### config.mk
export PLATFORM = asap7
export DESIGN_NAME = dmem_arbiter
export DESIGN_NICKNAME = d
export VERILOG_FILES = /design/src/rtl/dmem_arbiter_pkg.sv /design/src/rtl/dmem_arb_pick.sv /design/src/rtl/dmem_arbiter.sv
export SDC_FILE = /design/constraint.sdc
export NUM_CORES = 1
export LEC_CHECK = 0
export BUFFER_PORTS_ARGS = -buffer_cell BUFx2_ASAP7_75t_R
export CAP_MARGIN = 0
export CELL_PAD_IN_SITES_DETAIL_PLACEMENT = 1
export CELL_PAD_IN_SITES_GLOBAL_PLACEMENT = 2
export CORE_MARGIN = 2
export CORE_UTILIZATION = 28
export CORNER = TC
export CTS_CLUSTER_SIZE = 12
export DETAILED_ROUTE_END_ITERATION = 12
export MAX_ROUTING_LAYER = M5
export PLACE_DENSITY = 0.93
export SLEW_MARGIN = 0
export SYNTH_ARGS = -nofsm -noshare
export SYNTH_HDL_FRONTEND = slang
export SYNTH_SLANG_ARGS = --single-unit
### constraint.sdc
# times in ps, capacitances in fF
create_clock -name clk -period 550 [get_ports clk]
set_input_delay 82.5 -clock clk [delete_from_list [all_inputs] [get_ports clk]]
set_output_delay 82.5 -clock clk [all_outputs]
set_load 0.5 [all_outputs]
### src/rtl/dmem_arbiter_pkg.sv
// rtl/dmem_arbiter_pkg.sv - shared funct3 codes and requester ids for the data-memory arbiter
package dmem_arbiter_pkg;

    localparam logic [2:0] F3_LB  = 3'b000;
    localparam logic [2:0] F3_LH  = 3'b001;
    localparam logic [2:0] F3_LW  = 3'b010;
    localparam logic [2:0] F3_LBU = 3'b100;
    localparam logic [2:0] F3_LHU = 3'b101;
    localparam logic [2:0] F3_SB  = 3'b000;
    localparam logic [2:0] F3_SH  = 3'b001;
    localparam logic [2:0] F3_SW  = 3'b010;

    typedef enum logic {
        REQ_CORE = 1'b0,
        REQ_DBG  = 1'b1
    } req_id_t;

endpackage

### src/rtl/dmem_arb_pick.sv
// rtl/dmem_arb_pick.sv - combinational winner selection between core and debug requesters
module dmem_arb_pick
    import dmem_arbiter_pkg::*;
(
    input  logic core_req,
    input  logic dbg_req,
    input  logic wait_max,
    output logic grant,
    output logic winner
);

    req_id_t win_id;

    // Core has priority; debug only wins alone or after waiting the full budget.
    always_comb begin
        win_id = REQ_CORE;
        if (dbg_req && (!core_req || wait_max)) begin
            win_id = REQ_DBG;
        end
    end

    assign grant  = core_req | dbg_req;
    assign winner = win_id;

endmodule

### src/rtl/dmem_arbiter.sv
// rtl/dmem_arbiter.sv - two-port data-memory arbiter with bounded debug starvation
module dmem_arbiter
    import dmem_arbiter_pkg::*;
#(
    parameter int DM_ADDRESS = 9,
    parameter int DATA_W     = 32,
    parameter int MAX_WAIT   = 4
) (
    input  logic                  clk,
    input  logic                  rst,
    input  logic                  core_req,
    input  logic                  core_we,
    input  logic [DM_ADDRESS-1:0] core_addr,
    input  logic [DATA_W-1:0]     core_wdata,
    input  logic [2:0]            core_funct3,
    input  logic                  dbg_req,
    input  logic                  dbg_we,
    input  logic [DM_ADDRESS-1:0] dbg_addr,
    input  logic [DATA_W-1:0]     dbg_wdata,
    input  logic [2:0]            dbg_funct3,
    output logic                  core_gnt,
    output logic                  dbg_gnt,
    output logic                  core_rvalid,
    output logic                  dbg_rvalid,
    output logic [DATA_W-1:0]     core_rdata,
    output logic [DATA_W-1:0]     dbg_rdata,
    output logic                  mem_read,
    output logic                  mem_write,
    output logic [DM_ADDRESS-1:0] mem_a,
    output logic [DATA_W-1:0]     mem_wd,
    output logic [2:0]            mem_funct3,
    input  logic [DATA_W-1:0]     mem_rd
);

    localparam int WAIT_W = (MAX_WAIT < 1) ? 1 : $clog2(MAX_WAIT + 1);

    logic [WAIT_W-1:0] wait_cnt;
    logic              wait_max;
    logic              any_grant;
    logic              winner;
    req_id_t           win_id;

    assign wait_max = (wait_cnt == WAIT_W'(MAX_WAIT));
    assign win_id   = req_id_t'(winner);

    dmem_arb_pick u_pick (
        .core_req (core_req),
        .dbg_req  (dbg_req),
        .wait_max (wait_max),
        .grant    (any_grant),
        .winner   (winner)
    );

    // Reset gates the grant path directly so the memory sees nothing while rst is high.
    always_comb begin
        core_gnt   = 1'b0;
        dbg_gnt    = 1'b0;
        mem_read   = 1'b0;
        mem_write  = 1'b0;
        mem_a      = '0;
        mem_wd     = '0;
        mem_funct3 = '0;
        if (!rst && any_grant) begin
            if (win_id == REQ_DBG) begin
                dbg_gnt    = 1'b1;
                mem_read   = !dbg_we;
                mem_write  = dbg_we;
                mem_a      = dbg_addr;
                mem_wd     = dbg_wdata;
                mem_funct3 = dbg_funct3;
            end else begin
                core_gnt   = 1'b1;
                mem_read   = !core_we;
                mem_write  = core_we;
                mem_a      = core_addr;
                mem_wd     = core_wdata;
                mem_funct3 = core_funct3;
            end
        end
    end

    always_ff @(posedge clk or posedge rst) begin
        if (rst) begin
            wait_cnt <= '0;
        end else if (dbg_req && !dbg_gnt) begin
            if (!wait_max) begin
                wait_cnt <= wait_cnt + 1'b1;
            end
        end else begin
            wait_cnt <= '0;
        end
    end

    always_ff @(posedge clk or posedge rst) begin
        if (rst) begin
            core_rvalid <= 1'b0;
            dbg_rvalid  <= 1'b0;
            core_rdata  <= '0;
            dbg_rdata   <= '0;
        end else begin
            core_rvalid <= core_gnt && !core_we;
            dbg_rvalid  <= dbg_gnt && !dbg_we;
            if (core_gnt && !core_we) begin
                core_rdata <= mem_rd;
            end
            if (dbg_gnt && !dbg_we) begin
                dbg_rdata <= mem_rd;
            end
        end
    end

endmodule

==> results of run 1 <==
## metal layers
layer	track usage (%)	vias to the layer above	share of wire, %
M7	-	-	0
M5	2.389	0	4.8
M6	-	0	0
M3	11.35	405	39
M4	8.181	78	23
M1	-	2091	-
M2	12.82	2835	34
## worst max-delay path, stage by stage (launching register included)
cell and delay (ps):
DFFASRHQNx1 79, AND2x2 32, AO32x2 93, AND3x1 41, AO21x1 23, BUFx2 20
## where the power goes
part | internal, mW | total [mW] | switching, mW | leakage (nW)
Clock | 0.0597 | 0.114 | 0.0547 | 2.52
Combinational | 0.0793 | 0.143 | 0.0637 | 48.3
Sequential | 0.168 | 0.191 | 0.0223 | 13.0
Total | 0.307 | 0.448 | 0.141 | 63.8
## area by class of cell
type                       instances  area (um2)  share of cell area (%)
clock buffer                      13       1.677                   1.980
clock inverter                     3      0.2916                  0.3444
inverter                         106       4.651                   5.492
multi-input combinational        283       27.38                   32.33
sequential                        69       26.16                   30.89
tap                              108       3.149                   3.719
tie                               69       3.018                   3.564
timing repair buffer             249       18.36                   21.68
## stage by stage
stage | utilization (%) | instance area, um2 | cells | hold slack (ps)
after global routing | 39.11 | 84.68 | 900 | 37.27
final | 39.11 | 84.68 | 900 | 42.04
after detailed placement | 38.20 | 82.71 | 884 | 58.07
after CTS | 39.11 | 84.68 | 900 | 39.18
after floorplan | - | 65.27 | 567 | 56.11
after global placement | 38.20 | 82.71 | 884 | 57.47
## layout by cell type, fill, tap and decap left out, types with 2 or more instances in the layout
| cell | count |
|---|---|
| AND2x2 | 48 |
| AND3x1 | 77 |
| AO21x1 | 46 |
| AOI21x1 | 32 |
| BUFx10 | 2 |
| BUFx2 | 239 |
| BUFx3 | 9 |
| BUFx4 | 9 |
| BUFx8 | 2 |
| DFFASRHQNx1 | 69 |
| INVx1 | 105 |
| NAND2x1 | 2 |
| NOR2x1 | 4 |
| OA211x2 | 3 |
| OA21x2 | 33 |
| OAI21x1 | 32 |
| OR3x1 | 2 |
| TIEHIx1 | 69 |
## flip-flops by register name, summed over array words and instances (netlist names)
name         flops
dbg_rdata       32
dbg_rvalid       1
core_rdata      32
wait_cnt         3
core_rvalid      1
## kinds of logic (layout without fill, tap and decap cells)
family	Yosys count	in the layout	share of synthesized area [%]
other	1	69	0.07021
and+or+nand+nor	134	134	18.82
AOI/OAI and AO/OA	147	147	24.60
xor gates and xnor gates	2	2	0.5149
buffers and inverters	146	371	14.02
DFF	69	69	41.98
## worst max path at each step
stage	slack, ps	cells past startpoint	endpoint
detailed placement	148	6	mem_wd[19]
floorplan	100	2	core_gnt
global route	84	5	mem_wd[20]
global placement	150	6	mem_wd[19]
finish	98	5	mem_wd[16]
CTS	101	5	mem_wd[19]
==> impl_results.md, run 1 <==
- Largest net degree at the start of global routing: 91
- Final Setup Violations: 0
- Power, Total: 0.4482 mW
- Mapped Cells: 499
- Largest cells by area after synthesis: DFFASRHQNx1 (42%), AND3x1 (11%), INVx1 (7.4%), AND2x2 (6.7%), AO21x1 (6.5%)
- Initial Utilization: 28.77%
- Pre-antenna DRT Iters: 4
- Most common cell in the netlist: INVx1
- Crit. End Element: output pin
- Vias per inst: 6.010
- Clk Tree Root Cell: BUFx4
- Setup TNS: 0 ps
- Worst Hold Path EP: core_rdata[12]
- DR WL M4: 475 um
- Wl on M2: 717 um
- Num CTS Buffers: 9
- DRC Markers: 0
- Routed len/inst: 2.342 um
- Min-delay src: mem_rd[12]
- Hold Path Depth: 2
- GRT overflow: 0
- Crit path max fanout: 51
- Setup Fix Bufs, Post-CTS: 0
- RePlAce Congestion: 0.7174
- NumNets Final: 913
- Ys async rst share: 100.0%
- RSZ-0062 raised after global routing: no
- Layout cell share with drive strength beyond 1: 44.70%
- Post-Place Setup Slack: 148.1 ps
- Worst VDD drop: 1720 uV
- Cell Area, Synth: 62.30 um2
- Reg-to-reg slack, setup: 181 ps
- Inserted Diodes: 0
- Layout area overhead: 35.92%
- Die Wd: 18.92 um
- Routed via count: 5409
- Fin crit share: 82.17%
- Sinks on Clock Net: 69
- Clk Latency, worst-skew pair: 62 ps
- Critical Path AT: 369 ps
- Top FF cell, synth: DFFASRHQNx1
- Synth cell types: 21
- Routed wire length: 2108 um
- Row count: 54
- Reg-to-Reg End: dbg_rdata[3]
- Register area share after synthesis: 41.98%
- Top cell type's share of synthesized area: 41.98%
- Max-Cap Viols: 0
- Filler instances: 1451
- Final setup margin: 98.07 ps
- List of most frequent post-synthesis cells: INVx1 (106), AND3x1 (77), DFFASRHQNx1 (69)
- CTS tree: built
- Relative slew slack: 19.88%
- ANT nets after route: 0
- CORE AREA: 216.5 um2
- Longest Clk Path Bufs: 2
- Clock Skews: 4.449 ps
- CTS resizes: 0
- GRT Total Usage: 9.009%
- Number of register bits inferred by synthesis: 69
- Final Hold Fails: 0
- Syn_area_per_cell: 0.1248 um2
- Leakage: 63.84 nW
- Die area: 357.8 um2
- Worst Tran Pin Value: 256.4 ps
- Worst r2r src: wait_cnt[0]
- Worst-path clk slew: 24 ps
- Post-layout minimum cycle time: 451.9 ps
- Hold_buf cts: 0
- Vias in the first global route: 5324
- M3 WL: 814 um
- CP Data Required Time: 468 ps
- Outcome: finished clean
- Yosys top cell by area: DFFASRHQNx1
- PwrDens: 5293 nW/um2
- Worst hold path class: primary input to flip-flop
- DP HPWL: 1690 um
- Die H: 18.92 um
- Drt initial violations: 87
- Reg2reg path depth: 5
- Synth warn: 1
- Setup CP Type: flip-flop to output pin
- I/O pin total: 240
- FMAX: 2213 MHz
- PortBufs: 239
- H-tree depth: 3
- Startpoint Class: flip-flop
- Global-route wire length before repair: 3107 um
- Fin. max-slew vios: 0
- CP Launch Point: wait_cnt[0]
Note: power is estimated with default switching activity, not from simulation.
==> run 2: changes to the inputs <==
Settings changed: CORE_UTILIZATION 28 to 25, PLACE_DENSITY 0.93 to 0.89.
Clock period 550 ps to 396 ps, I/O delays scaled along.
==> run 2 against run 1 <==
Register-to-register slack got worse by 100 ps. Highest routed layer unchanged. Largest power group unchanged. Count of clock-buffer cells in the layout fell by 1. Sequential share of layout area down 0.43 points.
==> impl_results.md, run 2 (synthesized netlist as in run 1, its figures left out) <==
- Vias in the first global route: 5377 (+1.0%)
- Final Setup Violations: 0 (unchanged)
- Clock Skews: 4.420 ps (-0.02924 ps)
- Final Hold Fails: 0 (unchanged)
- H-tree depth: 3 (unchanged)
- Global-route wire length before repair: 3175 um (+2.2%)
- Row count: 57 (+5.6%)
- ANT nets after route: 0 (unchanged)
- Worst VDD drop: 2174 uV (+26%)
- Fin. max-slew vios: 0 (unchanged)
- PortBufs: 239 (unchanged)
- Layout cell share with drive strength beyond 1: 45.40% (+0.70 points)
- Clk Tree Root Cell: BUFx4
- NetSw: 0.1954 mW (+39%)
- Layout area overhead: 37.84%
- Routed wire length: 2177 um (+3.3%)
- GRT overflow: 0 (unchanged)
- Inserted Diodes: 0 (unchanged)
- Routed len/inst: 2.371 um (+1.2%)
- DR WL M4: 492 um (+3.6%)
- Die H: 19.79 um (+4.6%)
- Switching share of power: 32.51% (+1.1 points)
- Post-layout minimum cycle time: 384.3 ps
- NumNets Final: 926 (+1.4%)
- Worst-path clk slew: 24 ps (about the same)
- Die Wd: 19.79 um (+4.6%)
- FMAX: 2602 MHz
- Routed via count: 5498 (+1.6%)
- Fin crit share: 97.04%
- Power Internal: 0.4057 mW (+32%)
- Power, Total: 0.6011 mW (+34%)
- Fin Hold WS: 16.87 ps (-25.17 ps)
- Relative slew slack: 46.89% (+27 points)
- Worst hold path class: primary input to flip-flop
- Crit. End Element: output pin
- PwrDens: 7000 nW/um2 (+32%)
- Most common cell after layout, fill and taps aside: BUFx2
- CTS tree: built
- Register area: 26.16 um2 (unchanged)
- I/O pin total: 240 (unchanged)
- Outcome: finished clean
- Initial Utilization: 25.76% (-3.0 points)
- Max layer used: M5
- Sinks on Clock Net: 69 (unchanged)
- CP Launch Point: wait_cnt[1]
- Wl on M2: 793 um (+11%)
- Commonest non-fill, non-tap cells in the layout: BUFx2 (241), INVx1 (105), AND3x1 (77)
- RSZ-0062 raised after global routing: no
- Power share of the clock group: 22.0% (-3.5 points)
- Area of the multi-input gates: 27.50 um2 (+0.43%)
- Die area: 391.5 um2 (+9.4%)
- Longest Clk Path Bufs: 2 (unchanged)
- Setup TNS: 0 ps (unchanged)
- Num CTS Buffers: 9 (unchanged)
- Leakage: 65.45 nW (+2.5%)
- Worst r2r src: wait_cnt[0]
- Top Registers: core_rdata (32), dbg_rdata (32), wait_cnt (3)
- Hold_buf cts: 0 (unchanged)
- DP HPWL: 1715 um (+1.5%)
- Gate power share: 33.9% (+2.0 points)
- RePlAce Congestion: 0.7066 (-1.5%)
- Share of total power in sequential cells: 44.1% (+1.6 points)
- Startpoint Class: flip-flop
- Min-delay src: mem_rd[13]
- Critical Path AT: 325 ps (-45 ps)
- Crit path max fanout: 46 (-9.8%)
- Largest net degree at the start of global routing: 91 (unchanged)
- GRT Total Usage: 8.588% (-0.42 points)
- Drt initial violations: 133 (+53%)
- CP Data Required Time: 337 ps (-131 ps)
- M3 WL: 786 um (-3.4%)
- Vias per inst: 5.989 (-0.35%)
- DRC Markers: 0 (unchanged)
- Max-Cap Viols: 0 (unchanged)
- CORE AREA: 241.8 um2 (+12%)
- Worst Tran Pin Value: 170.0 ps (-86.44 ps)
- Pre-antenna DRT Iters: 4 (unchanged)
- Setup CP Type: flip-flop to output pin
- Filler instances: 1598 (+10%)
- Clk Latency, worst-skew pair: 64 ps (+2 ps)
==> run 2: changes by cell type in the layout (fill, tap and decap cells not counted), sizes merged <==
cell / previous run / this run
AO32: 1 / 2
BUF: 262 / 273
==> run 2: power by group through the flow <==
stage	clock [mW]	sequential (mW)	combinational [mW]
after floorplan	0	0.267	0.117
after global placement	0	0.270	0.203
after detailed placement	0	0.271	0.204
after CTS	0.136	0.265	0.206
after global routing	0.142	0.268	0.219
final	0.132	0.265	0.204
==> run 2: worst paths after layout <==
path,cells after the start,to,slack (ps)
worst min-delay path,2,core_rdata[13],17
worst max-delay path,6,mem_funct3[1],12
worst max register to register,6,dbg_rdata[16],78
min in group asynchronous,2,dbg_rdata[17],27
worst min register to register,1,dbg_rdata[21],57
max in group asynchronous,3,wait_cnt[1],258
==> run 2: repair_timing <==
action,CTS,global route
pin swaps,0,1
hold endpoints to repair,0,0
setup endpoints to repair,38,44
cloned,0,1
gates resized for setup,0,2
setup buffers,2,7
==> run 2: stage by stage <==
stage | area (um2) | setup WS [ps] | cells | util (%)
global route | 85.88 | 0.6100 | 918 | 35.51
CTS | 85.12 | 0.2758 | 910 | 35.20
finish | 85.88 | 11.72 | 918 | 35.51
detailed placement | 83.44 | 65.87 | 893 | 34.50
floorplan | 65.29 | 108.8 | 567 | -
global placement | 83.44 | 67.43 | 893 | 34.50
==> run 2: worst max-delay path, cell delays in order, from the launching register on <==
cell	delay, ps
DFFASRHQNx1	73
INVx1	17
OR3x1	33
AO21x1	24
BUFx4f	37
AO21x1	40
BUFx2	21
==> run 2: routing by layer <==
| layer | up-vias | global-route usage (%) |
|---|---|---|
| M1 | 2120 | - |
| M2 | 2901 | 13.26 |
| M3 | 396 | 10.01 |
| M4 | 81 | 7.828 |
| M5 | 0 | 2.168 |
| M6 | 0 | - |
| M7 | - | - |
==> run 2: layout make-up <==
class	instances	share of cell area (%)
Inverter	106	5.416
Tie cell	69	3.514
Clock inverter	3	0.3056
Tap cell	114	3.871
Multi-Input combinational cell	284	32.02
Clock buffer	12	1.443
Timing Repair Buffer	261	22.97
Sequential cell	69	30.46
==> run 3: changes to the inputs <==
Settings changed: ABC_AREA set to 1, CORE_UTILIZATION 25 to 26, REMOVE_ABC_BUFFERS set to 1.
==> run 3 against run 2 <==
Flip-flop and latch count did not move. Combinational power rose by 13%. Worst setup slack improved by 8.6 ps. Sequential share of layout area fell by 1.4 points. Critical endpoint is now mem_funct3[2]. Critical path type unchanged. Total power rose by 2.6%. Worst hold slack got worse by 3.7 ps.
==> impl_results.md, run 3 <==
- Synth cell types: 21 (unchanged)
- Worst-path clk slew: 26 ps (+2 ps)
- CP Data Required Time: 337 ps (about the same)
- GRT Total Usage: 8.597% (+0.0087 points)
- Sinks on Clock Net: 69 (unchanged)
- Post-Place Setup Slack: 40.53 ps (-25.34 ps)
- Worst Tran Pin Value: 232.9 ps (+62.96 ps)
- Routed wire length: 2208 um (+1.4%)
- Row count: 58 (+1.8%)
- NumNets Final: 922 (-0.43%)
- Clock Skews: 2.704 ps (-1.715 ps)
- Clk Latency, worst-skew pair: 62 ps (-2 ps)
- ANT nets after route: 0 (unchanged)
- Max-Cap Viols: 0 (unchanged)
- Crit. End Element: output pin
- I/O pin total: 240 (unchanged)
- Die H: 19.84 um (+0.26%)
- Register area share after synthesis: 40.11% (-1.9 points)
- Largest cells by area after synthesis: DFFASRHQNx1 (40%), OAI21x1 (25%), INVx1 (9.8%), AOI21x1 (8.2%), NAND3x1 (8.1%)
- CORE AREA: 246.9 um2 (+2.1%)
- Fin. max-slew vios: 0 (unchanged)
- Die area: 393.5 um2 (+0.52%)
- Power, Total: 0.6170 mW (+2.6%)
- Drt initial violations: 101 (-24%)
- Final setup margin: 20.32 ps (+8.600 ps)
- Crit path max fanout: 12 (-74%)
- Startpoint Class: flip-flop
- Post-layout minimum cycle time: 375.7 ps (-8.600 ps)
- Commonest non-fill, non-tap cells in the layout: BUFx2 (240), INVx1 (145), OAI21x1 (142)
- Vias in the first global route: 5229 (-2.8%)
- Layout area overhead: 38.07%
- List of most frequent post-synthesis cells: INVx1 (146), OAI21x1 (142), DFFASRHQNx1 (69)
- Critical Path AT: 316 ps (-9 ps)
- DP HPWL: 1762 um (+2.7%)
- Routed len/inst: 2.408 um (+1.5%)
- FMAX: 2662 MHz (+2.3%)
- Clk Tree Root Cell: BUFx4
- Ys async rst share: 100.0% (unchanged)
- RePlAce Congestion: 0.5653 (-20%)
- Fin crit share: 94.87% (-2.2 points)
- Mapped Cells: 490 (-1.8%)
- Most common cell in the netlist: INVx1
- Initial Utilization: 26.41% (+0.65 points)
- Worst hold path class: primary input to flip-flop
- Relative slew slack: 27.22% (-20 points)
- Syn_area_per_cell: 0.1331 um2 (+6.6%)
- Longest Clk Path Bufs: 2 (unchanged)
- Hold_buf cts: 0 (unchanged)
- Layout cell share with drive strength beyond 1: 35.96% (-9.4 points)
- H-tree depth: 3 (unchanged)
- Die Wd: 19.84 um (+0.26%)
- GRT overflow: 0 (unchanged)
- Inserted Diodes: 0 (unchanged)
- Top cell type's share of synthesized area: 40.11% (-1.9 points)
- PortBufs: 239 (unchanged)
- Setup TNS: 0 ps (unchanged)
- Synth warn: 1 (unchanged)
- DRC Markers: 0 (unchanged)
- Setup CP Type: flip-flop to output pin
- Final Setup Violations: 0 (unchanged)
- Worst VDD drop: 1765 uV (-19%)
- Num CTS Buffers: 9 (unchanged)
- Cell Area, Synth: 65.22 um2 (+4.7%)
- Register area: 26.16 um2 (unchanged)
- Outcome: finished clean
- Largest net degree at the start of global routing: 70 (-23%)
- Global-route wire length before repair: 3202 um (+0.85%)
- Most common cell after layout, fill and taps aside: BUFx2
- PwrDens: 6852 nW/um2 (-2.1%)
- Top Registers: core_rdata (32), dbg_rdata (32), wait_cnt (3)
- Leakage: 59.48 nW (-9.1%)
- Top FF cell, synth: DFFASRHQNx1
- Filler instances: 1576 (-1.4%)
- Vias per inst: 5.894 (-1.6%)
- Reg-to-reg slack, setup: 53 ps (-25 ps)
- Area of the multi-input gates: 29.00 um2 (+5.5%)
- Routed via count: 5405 (-1.7%)
- Pre-antenna DRT Iters: 3 (-1)
- Yosys top cell by area: DFFASRHQNx1
- CTS tree: built
- Number of register bits inferred by synthesis: 69 (unchanged)
- RSZ-0062 raised after global routing: no
- Final Hold Fails: 0 (unchanged)
## run 3: worst max-delay path: stages, from the launching register on
cell and delay (ps):
DFFASRHQNx1 73, NAND2x2 24, OAI21x1 24, NAND2x2 27
INVx6 20, BUFx6f 31, OAI21x1 18, AOI21x1 11
BUFx2 20
## run 3: logic make-up after synthesis
| kind of cell | after synthesis | synth area share, % |
|---|---|---|
| AO/OA/AOI/OAI | 189 | 33.78 |
| buffers and inverters | 183 | 15.36 |
| flip-flops | 69 | 40.11 |
| AND/OR/NAND/NOR | 47 | 10.44 |
| XOR/XNOR | 1 | 0.2459 |
| other | 1 | 0.06707 |
## run 3: area by class of cell
cell class / instances / area share (%)
clock buffer: 12 / 1.490
clock inverter: 4 / 0.4210
inverter: 149 / 7.400
multi-input combinational: 237 / 32.21
sequential: 69 / 29.05
tap: 116 / 3.756
tie: 69 / 3.352
timing repair buffer: 260 / 22.23
timing repair inverter: 1 / 0.09715
## run 3: power by group
group | internal (mW) | switching [mW]
Combinational | 0.103 | 0.128
Sequential | 0.217 | 0.0216
Clock | 0.0656 | 0.0815
## run 3: routing by layer
layer / vias up / GRT usage, % / part of all wire, % / routed length (um)
M1: 2056 / - / - / -
M2: 2929 / 15.21 / 40 / 886
M3: 355 / 11.19 / 40 / 874
M4: 65 / 4.583 / 16 / 361
M5: 0 / 1.720 / 3.9 / 86
M6: 0 / - / 0 / 0
M7: - / - / 0 / 0
## run 3: what timing repair did
| item | CTS | global route |
|---|---|---|
| resized for setup | 7 | 2 |
| pin swaps | 1 | 1 |
| setup endpoints to repair | 37 | 35 |
| cloned | 0 | 1 |
| setup buffers | 3 | 2 |
## run 3: final timing paths
kind	endpoint	from	cells past startpoint
setup / recovery	mem_funct3[2]	wait_cnt[0]	8
hold / removal	dbg_rdata[28]	mem_rd[28]	3
setup reg to reg	dbg_rdata[8]	wait_cnt[0]	8
hold reg to reg	core_rdata[18]	core_rdata[18]	1
max in group asynchronous	dbg_rdata[11]	rst	3
min in group asynchronous	dbg_rdata[9]	rst	3
## run 3: per-stage QoR
step                instances  instance area [um2]  util (%)  hold WS [ps]
detailed placement        895                87.41     35.40         56.73
global placement          895                87.41     35.40         56.61
CTS                       914                89.64     36.30         10.53
floorplan                 524                64.76         -         54.95
finish                    917                90.05     36.47         13.16
global route              917                90.05     36.47         8.321
